===== config.mk =====
export PLATFORM = asap7
export DESIGN_NAME = kf_frame_sequencer
export DESIGN_NICKNAME = d
export VERILOG_FILES = /design/src/rtl/kf_frame_sequencer_pkg.sv /design/src/rtl/kf_sample_fifo.sv /design/src/rtl/kf_frame_sequencer.sv
export SDC_FILE = /design/constraint.sdc
export NUM_CORES = 1
export LEC_CHECK = 0
export ABC_AREA = 0
export BUFFER_PORTS_ARGS = -buffer_cell BUFx2_ASAP7_75t_R
export CAP_MARGIN = 40
export CORE_MARGIN = 1.2
export CORE_UTILIZATION = 55
export CORNER = BC
export CTS_CLUSTER_DIAMETER = 30
export DETAILED_ROUTE_END_ITERATION = 12
export HOLD_SLACK_MARGIN = 2.0
export PLACE_DENSITY = 0.78
export SLEW_MARGIN = 20
export SYNTH_ARGS = -nofsm -noshare
export SYNTH_HDL_FRONTEND = slang
export SYNTH_SLANG_ARGS = --single-unit

===== constraint.sdc =====
# times in ps, capacitances in fF
create_clock -name clk -period 560 [get_ports clk]
set_input_delay 56 -clock clk [delete_from_list [all_inputs] [get_ports clk]]
set_output_delay 56 -clock clk [all_outputs]
set_load 2 [all_outputs]

===== src/rtl/kf_frame_sequencer_pkg.sv =====
// Shared fixed-point widths, Kalman core frame timing and the frame sequencer state encoding.
package kf_frame_sequencer_pkg;

  localparam int FXP_N        = 16;
  localparam int FXP_FRAC     = 12;
  localparam int KF_FRAME_CYC = 36;
  localparam int KF_DONE_LAT  = KF_FRAME_CYC + 1;

  typedef enum logic [1:0] {
    ST_IDLE   = 2'd0,
    ST_LAUNCH = 2'd1,
    ST_WAIT   = 2'd2,
    ST_EMIT   = 2'd3
  } seq_state_e;

endpackage


===== src/rtl/kf_sample_fifo.sv =====
// Sample FIFO for the frame sequencer: wrap-bit pointers, full/empty from pointer compare.
module kf_sample_fifo #(
  parameter int WIDTH = 64,
  parameter int DEPTH = 4
) (
  input  logic             clk,
  input  logic             rst_n,
  input  logic             i_push_valid,
  input  logic [WIDTH-1:0] i_push_data,
  input  logic             i_pop,
  output logic [WIDTH-1:0] o_pop_data,
  output logic             o_empty,
  output logic             o_full
);

  localparam int AW = $clog2(DEPTH);

  logic [WIDTH-1:0] r_mem [DEPTH];
  logic [AW:0]      r_wr_ptr;
  logic [AW:0]      r_rd_ptr;
  logic             w_push;
  logic             w_pop;

  assign o_empty = (r_wr_ptr == r_rd_ptr);
  assign o_full  = (r_wr_ptr[AW] != r_rd_ptr[AW]) &&
                   (r_wr_ptr[AW-1:0] == r_rd_ptr[AW-1:0]);

  // A full FIFO refuses the push but still honours a pop in the same cycle.
  assign w_push = i_push_valid && !o_full;
  assign w_pop  = i_pop && !o_empty;

  always_ff @(posedge clk or negedge rst_n) begin
    if (!rst_n) begin
      r_wr_ptr <= '0;
      r_rd_ptr <= '0;
    end else begin
      if (w_push) r_wr_ptr <= r_wr_ptr + 1'b1;
      if (w_pop)  r_rd_ptr <= r_rd_ptr + 1'b1;
    end
  end

  always_ff @(posedge clk) begin
    if (w_push) r_mem[r_wr_ptr[AW-1:0]] <= i_push_data;
  end

  assign o_pop_data = r_mem[r_rd_ptr[AW-1:0]];

endmodule


===== src/rtl/kf_frame_sequencer.sv =====
// Feeds one (z,u) sample per Kalman core frame and returns X_post as next x_prev and as a result.
// Optional done watchdog: define KF_SEQ_WDOG_EN.
module kf_frame_sequencer
  import kf_frame_sequencer_pkg::*;
#(
  parameter int N        = FXP_N,
  parameter int FRAC     = FXP_FRAC,
  parameter int DEPTH    = 4,
  parameter int DONE_TMO = 40
) (
  input  logic                clk,
  input  logic                rst_n,
  input  logic                s_valid,
  output logic                s_ready,
  input  logic signed [N-1:0] s_z00,
  input  logic signed [N-1:0] s_z10,
  input  logic signed [N-1:0] s_u00,
  input  logic signed [N-1:0] s_u10,
  input  logic                init_load,
  input  logic signed [N-1:0] x00_init,
  input  logic signed [N-1:0] x10_init,
  output logic                kf_start,
  output logic signed [N-1:0] kf_z00_meas,
  output logic signed [N-1:0] kf_z10_meas,
  output logic signed [N-1:0] kf_u00,
  output logic signed [N-1:0] kf_u10,
  output logic signed [N-1:0] kf_x00_prev,
  output logic signed [N-1:0] kf_x10_prev,
  input  logic                kf_done,
  input  logic signed [N-1:0] kf_X00_post,
  input  logic signed [N-1:0] kf_X10_post,
  output logic                m_valid,
  input  logic                m_ready,
  output logic signed [N-1:0] m_x00,
  output logic signed [N-1:0] m_x10,
  output logic                busy,
  output logic                err_tmo
);

  localparam int SW = 4 * N;

  seq_state_e          r_state;
  seq_state_e          w_state_nxt;
  logic                w_fifo_empty;
  logic                w_fifo_full;
  logic [SW-1:0]       w_head;
  logic                w_pop;
  logic                w_load_init;
  logic                w_capture;
  logic                w_timeout;
  logic                w_err;
  logic signed [N-1:0] r_z00, r_z10, r_u00, r_u10;
  logic signed [N-1:0] r_x00, r_x10;
  logic signed [N-1:0] r_m00, r_m10;
  logic                w_unused;

  assign w_unused = ^{FRAC[0], DONE_TMO[0]};

  kf_sample_fifo #(
    .WIDTH (SW),
    .DEPTH (DEPTH)
  ) u_fifo (
    .clk          (clk),
    .rst_n        (rst_n),
    .i_push_valid (s_valid),
    .i_push_data  ({s_z00, s_z10, s_u00, s_u10}),
    .i_pop        (w_pop),
    .o_pop_data   (w_head),
    .o_empty      (w_fifo_empty),
    .o_full       (w_fifo_full)
  );

  assign s_ready = !w_fifo_full;

`ifdef KF_SEQ_WDOG_EN
  localparam int CW = $clog2(DONE_TMO + 1) + 1;

  logic [CW-1:0] r_wd_cnt;
  logic          r_err;

  // Counts cycles since kf_start; only meaningful while in WAIT.
  always_ff @(posedge clk or negedge rst_n) begin
    if (!rst_n) begin
      r_wd_cnt <= '0;
    end else if (r_state == ST_LAUNCH) begin
      r_wd_cnt <= CW'(1);
    end else if (r_state == ST_WAIT) begin
      r_wd_cnt <= r_wd_cnt + CW'(1);
    end
  end

  assign w_timeout = (r_state == ST_WAIT) && !kf_done && (r_wd_cnt >= CW'(DONE_TMO));

  always_ff @(posedge clk or negedge rst_n) begin
    if (!rst_n)         r_err <= 1'b0;
    else if (w_timeout) r_err <= 1'b1;
  end

  assign w_err = r_err;
`else
  assign w_timeout = 1'b0;
  assign w_err     = 1'b0;
`endif

  always_ff @(posedge clk or negedge rst_n) begin
    if (!rst_n) r_state <= ST_IDLE;
    else        r_state <= w_state_nxt;
  end

  // init_load wins over a pending launch, deferring it by one cycle.
  always_comb begin
    w_state_nxt = r_state;
    w_pop       = 1'b0;
    w_load_init = 1'b0;
    w_capture   = 1'b0;
    case (r_state)
      ST_IDLE: begin
        if (init_load) begin
          w_load_init = 1'b1;
        end else if (!w_fifo_empty) begin
          w_pop       = 1'b1;
          w_state_nxt = ST_LAUNCH;
        end
      end
      ST_LAUNCH: w_state_nxt = ST_WAIT;
      ST_WAIT: begin
        if (kf_done) begin
          w_capture   = 1'b1;
          w_state_nxt = ST_EMIT;
        end else if (w_timeout) begin
          w_state_nxt = ST_IDLE;
        end
      end
      ST_EMIT: begin
        if (m_ready) w_state_nxt = ST_IDLE;
      end
      default: w_state_nxt = ST_IDLE;
    endcase
  end

  always_ff @(posedge clk or negedge rst_n) begin
    if (!rst_n) begin
      r_z00 <= '0;
      r_z10 <= '0;
      r_u00 <= '0;
      r_u10 <= '0;
      r_x00 <= '0;
      r_x10 <= '0;
      r_m00 <= '0;
      r_m10 <= '0;
    end else begin
      if (w_pop) {r_z00, r_z10, r_u00, r_u10} <= w_head;
      if (w_load_init) begin
        r_x00 <= x00_init;
        r_x10 <= x10_init;
      end else if (w_capture) begin
        r_x00 <= kf_X00_post;
        r_x10 <= kf_X10_post;
      end
      if (w_capture) begin
        r_m00 <= kf_X00_post;
        r_m10 <= kf_X10_post;
      end
    end
  end

  assign kf_start    = (r_state == ST_LAUNCH);
  assign kf_z00_meas = r_z00;
  assign kf_z10_meas = r_z10;
  assign kf_u00      = r_u00;
  assign kf_u10      = r_u10;
  assign kf_x00_prev = r_x00;
  assign kf_x10_prev = r_x10;
  assign m_valid     = (r_state == ST_EMIT);
  assign m_x00       = r_m00;
  assign m_x10       = r_m10;
  assign busy        = (r_state != ST_IDLE);
  assign err_tmo     = w_err;

endmodule


== Yosys cells after proc, flatten, opt, wreduce, memory -nomap -nowiden ==
Memories as Yosys holds them, arrays and structs flattened. A register that Yosys moved wholly into a read port is not among the register bits.
Cells that the tools add are included.

* Flip-flop bits (word level): 72
* Output and inout port bits: 133
* Latch bits: 0
* ROM bits: 0
* Memories: 1
* Word-level logic and storage cells: 48
* Bits in writable memories: 256

{| class="wikitable"
|+ Memories
! memory !! words !! bits a word !! rd ports !! clocked after memory_dff !! wr ports !! RTL line !! text
|-
| u_fifo.r_mem || 4 || 64 || 1 || 1 || 1 || kf_sample_fifo.sv:18 || <nowiki>logic [WIDTH-1:0] r_mem [DEPTH];</nowiki>
|}

* Mux-type cells: 18
* Magnitude comparators: 0
* Reduce and logical (&&, ||, !) cells: 10
* Shift-type cells: 0
* Eq/ne operators: 10
* Div/mod/pow operators: 0
* Add/sub/neg operators: 2
* Bitwise operators: 0
* Multiply operators: 0

{| class="wikitable"
|+ Operators with widths
! operator !! number
|-
| 2-to-1 mux 16 bit || 4
|-
| 2-to-1 mux 1 bit || 9
|-
| 2-to-1 mux 2 bit || 4
|-
| one-hot mux 2 bit (4 select lines) || 1
|-
| adder 3 x 1 -> 3 bit (second input constant) || 2
|-
| != test 2 bit (second input constant) || 3
|-
| equality test 2 bit (second input constant) || 2
|-
| AND reduction 4 bit || 1
|-
| nonzero test 2 bit || 2
|-
| equality test 3 bit || 1
|-
| logical AND 1 bit || 3
|-
| zero test 1 bit || 3
|-
| equality test 2 x 1 -> 1 bit (second input constant) || 1
|-
| equality test 2 bit || 1
|-
| zero test 2 bit || 1
|-
| != test 2 x 1 -> 1 bit (second input constant) || 1
|-
| != test 1 bit || 1
|}

== Depth between registers and ports, before layout ==
* Depth after elaboration: 6
* Depth in mapped cells: 7
* Gate-level depth less buffers: 4

== By module ==
From an unflattened synthesis, not the netlist that was laid out.

* Cell total of the unflattened synthesis: 1,981
* Area total of the unflattened synthesis: 258.882 µm²

{| class="wikitable"
|+ Modules (own cells, without submodules)
! module !! area each (µm²) !! times used !! cells an instance !! seq. area each (µm²)
|-
| kf_sample_fifo || 176.403 || 1 || 1,444 || 76.924
|-
| kf_frame_sequencer || 82.479 || 1 || 537 || 49.280
|}

== Least setup slack after synthesis ==
Ideal clock, no wire load.

* Path kind: register to register
* From: register u_fifo.r_wr_ptr[1]
* To: register r_u00[10] (netlist: kf_u00[10]) (read register of u_fifo.r_mem)
* Path slack: 357.7 ps
* Path buffers: 3
* Cell stages (with the launch flop): 8
* Data required time: 545.3 ps
* Data arrival time: 187.6 ps
* Cell sequence: DFFASRHQNx1 -> BUFx4f -> XNOR2x1 -> AND3x1 -> BUFx2 -> BUFx2 -> OR4x1 -> OA21x2

* Cells in the longest elaborated chain, start to end: 4

{| class="wikitable"
|+ Ends and longest elaborated chain
! element !! RTL line !! text
|-
| start, declared || kf_sample_fifo.sv:19 || <nowiki>logic [AW:0] r_wr_ptr;</nowiki>
|-
| start signal, assigned || kf_sample_fifo.sv:37 || <nowiki>if (w_push) r_wr_ptr <= r_wr_ptr + 1'b1;</nowiki>
|-
| equality test 3 bit || kf_sample_fifo.sv:24 || <nowiki>assign o_empty = (r_wr_ptr == r_rd_ptr);</nowiki>
|-
| 2-to-1 mux 1 bit || kf_frame_sequencer.sv:120 || <nowiki>end else if (!w_fifo_empty) begin</nowiki>
|-
| 2-to-1 mux 1 bit || kf_frame_sequencer.sv:118 || <nowiki>if (init_load) begin</nowiki>
|-
| 2-to-1 mux 1 bit || kf_frame_sequencer.sv:116 || <nowiki>case (r_state)</nowiki>
|-
| end, declared || kf_frame_sequencer.sv:52 || <nowiki>logic signed [N-1:0] r_z00, r_z10, r_u00, r_u10;</nowiki>
|}

Every way passes these cells.
A chain may end at the register's enable or synchronous reset.

== Final worst setup path ==
* From: register u_fifo.r_wr_ptr[0]
* To: memory u_fifo.r_mem[2][28]

* Cells in the longest elaborated chain, start to end: 6

{| class="wikitable"
|+ Ends and longest elaborated chain
! element !! RTL line !! text
|-
| equality test 2 bit || kf_sample_fifo.sv:26 || <nowiki>(r_wr_ptr[AW-1:0] == r_rd_ptr[AW-1:0]);</nowiki>
|-
| logical AND 1 bit || kf_sample_fifo.sv:25 || <nowiki>assign o_full = (r_wr_ptr[AW] != r_rd_ptr[AW]) &&</nowiki>
|-
| zero test 1 bit || kf_sample_fifo.sv:29 || <nowiki>assign w_push = i_push_valid && !o_full;</nowiki>
|-
| logical AND 1 bit || kf_sample_fifo.sv:29 ||
|-
| 2-to-1 mux 1 bit || kf_sample_fifo.sv:43 || <nowiki>if (w_push) r_mem[r_wr_ptr[AW-1:0]] <= i_push_data;</nowiki>
|-
| 2-to-1 mux 1 bit (not written as such) || kf_sample_fifo.sv:43 ||
|-
| end, declared || kf_sample_fifo.sv:18 ||
|}

Parallel ways exist; a longest one is shown, timed or not.

==> run summary <==
Worst hold path type: in -> reg
# rows: 79
Crit path capture type: flop
Initial Util: 0.562
Pleak: 160 nW
Final nets: 2402
CP Launch Type: flop
Ant diodes: 0
Max Clock Freq: 2.95 GHz
Clock skew: 6.68 ps
Area Growth Syn to Fin: 13.7%
Worst slew margin: 0.379
Post-synth cell types: 28
Internal: 3.82 mW
RSZ-0062 raised after global routing: false
Gr usage total: 0.114
Final GP Congestion: 0.530
Clock Tree Buf Depth: 3
Hold path start: s_z00[7]
Via Count: 18.8k
Max H-tree Level: 1
Via density: 7.70
Post-route ant nets: 0
Sw Pwr: 2.07 mW
Layout cell share with drive strength beyond 1: 0.394
Register area share after synthesis: 0.486
Hold Path End: u_fifo.r_mem[0][55]
Max incr delay on CP: 79 ps
Largest delay share family, worst path: buffers and inverters
Status: complete, no violations
DP Wirelength: 3660 um
Synth Cell Area: 259 um^2
Endpoints failing setup: 0
DR WL/cell: 2.34 um
CORE AREA: 462 um^2
Die area: 582 um^2
Initial DRT Pass Iterations: 4
Net Sw Frac: 0.351
Top cell type by total area after synthesis: DFFHQNx1
Top cell type's share of synthesized area: 0.288
Worst r2r path cells: 5
Worst vdd ir: 8360 uV
Pwr per Cell Area: 19900 mW/mm^2
CTS tree: done
Final Critical Period: 339 ps
DRC: 0
Root buf cell: BUFx8
Height of the chip: 24.1 um
Vias in the first global route: 16.8k
Largest net degree at the start of global routing: 124
Crit-path slowest cell: INVx2
Reg2reg end: u_fifo.r_mem[2][28]
First-pass GRT wire length: 8870 um
Fin crit share: 0.606
Gr ovfl total: 0
Sequential share of power: 0.380
DIE WIDTH: 24.1 um
First-iteration detailed-routing DRC count: 548
Core Util, Final: 0.639
Inserted Clock Buffers: 20
Logic pwr share: 0.493
Crit-path max FO: 52
Most frequent cells in the layout: BUFx2 (332), INVx1 (328), OA21x2 (322)
Clock Power Share: 0.128
Slew Limit Fails: 0
Synth Warn #: 1
CTS sink count: 392
Worst-margin pin slew: 199 ps
Syn_area_per_cell: 0.135 um^2
Critical path origin: u_fifo.r_wr_ptr[0]
Worst Path Arrival: 402 ps
Clk slew on worst S/H paths: 16 ps
Internal reg-to-reg setup slack: 221 ps
Total Wirelength: 5710 um
#FFs+latches synth: 392
Crit-path cells: BUFx3 -> INVx2 -> NOR3x2 -> BUFx6f -> OA21x2
Commonest non-fill, non-tap cell in the layout: BUFx2
Hold Path Depth: 2
Setup Total Neg Slack: 0 ps
Max_cap viols: 0
Final hold vios: 0
Worst reg2reg startpoint: u_fifo.r_wr_ptr[0]
CP Buf/Inv Count: 3
Syn Inst Count: 1926
Largest cells by area after synthesis: DFFHQNx1 (29%), DFFASRHQNx1 (20%), OA21x2 (13%)
WHS: 3.83 ps
Num ports: 267
Clk Latency, worst-skew pair: 70 ps
IO buf count: 265
WP data required: 623 ps
Setup Crit Path Kind: reg -> reg
[state kept, by name (all words and copies together) (netlist names)]
register         count
u_fifo.r_rd_ptr      3
kf_x00_prev         16
kf_u00              16
m_x10               16
m_x00               16
kf_z10_meas         16
kf_x10_prev         16
kf_u10              16
u_fifo.r_wr_ptr      3
r_state              2
kf_z00_meas         16
u_fifo.r_mem       256
[through the flow]
stage	instance area, um^2	power [mW]	worst slack, ps	instances
final	295	5.89	221	2440
after global placement	278	5.03	212	2326
after CTS	293	5.87	256	2420
after floorplan	265	4.69	358	2061
after detailed placement	281	5.12	257	2336
after global routing	295	6.06	220	2440
[synthesized netlist by cell type]
| cell | instances |
|---|---|
| XNOR2x1 | 2 |
| BUFx3 | 21 |
| NOR2x1 | 3 |
| NOR3x1 | 1 |
| BUFx6f | 2 |
| TIELOx1 | 1 |
| OR4x1 | 257 |
| TIEHIx1 | 1 |
| AO31x2 | 2 |
| OR3x1 | 2 |
| AO21x1 | 32 |
| OR2x2 | 1 |
| AND3x1 | 4 |
| DFFASRHQNx1 | 136 |
| DFFHQNx1 | 256 |
| NAND3x1 | 1 |
| OA21x2 | 322 |
| BUFx2 | 150 |
| NOR3x2 | 2 |
| XOR2x2 | 3 |
| NAND2x1 | 195 |
| AND2x2 | 35 |
| OA211x2 | 128 |
| AO221x1 | 32 |
| AO32x1 | 1 |
| XNOR2x2 | 4 |
| BUFx4f | 2 |
| INVx1 | 330 |
[power groups by stage]
stage	clock network [mW]	logic (mW)	registers (mW)
after global routing	0.784	3.02	2.26
after global placement	0	2.76	2.27
after floorplan	0	2.44	2.25
final	0.752	2.90	2.23
after detailed placement	0	2.85	2.27
after CTS	0.757	2.87	2.24
[metal layers]
layer  wire length, um  part of all wire  vias up  global-route usage
M1                   -                 -     7061                   -
M2                2130              0.37    10300               0.282
M3                2710              0.48     1335               0.226
M4                 706              0.12      131              0.0278
M5                 155             0.027        0              0.0210
M6                   0                 0        0                   0
M7                   0                 0        -                   0
[worst max-delay path by stage]
stage                          end  depth (start not counted)
2_1_floorplan           kf_u00[10]                          7
3_3_place_gp   u_fifo.r_mem[3][40]                          5
3_5_place_dp   u_fifo.r_mem[2][30]                          5
4_1_cts        u_fifo.r_mem[2][30]                          5
5_1_grt        u_fifo.r_mem[2][16]                          5
6_report       u_fifo.r_mem[2][28]                          5
[kinds of logic (layout without fill, tap and decap cells)]
kind of cell / after synthesis / after routing / synth area share
buf+inv: 505 / 726 / 0.107
simple gates: 501 / 501 / 0.185
other cells: 2 / 137 / 0.000337
compound gates: 517 / 517 / 0.215
flops: 392 / 392 / 0.486
xor+xnor: 9 / 9 / 0.00568
[what timing repair did]
action | CTS | global route
hold buffers | 48 | 17
gates resized for setup | 0 | 0
hold endpoints to repair | 62 | 17
setup buffers | 0 | 0
[layout make-up]
type | count | area (um^2)
clock buffer | 30 | 7.68
clock inverter | 6 | 0.510
fill | 2276 | 167
inverter | 330 | 14.5
multi-input combinational | 1027 | 106
sequential | 392 | 126
tap | 158 | 4.61
tie | 137 | 5.99
timing repair buffer | 360 | 30.0
Note: power is estimated with default switching activity, not from simulation.
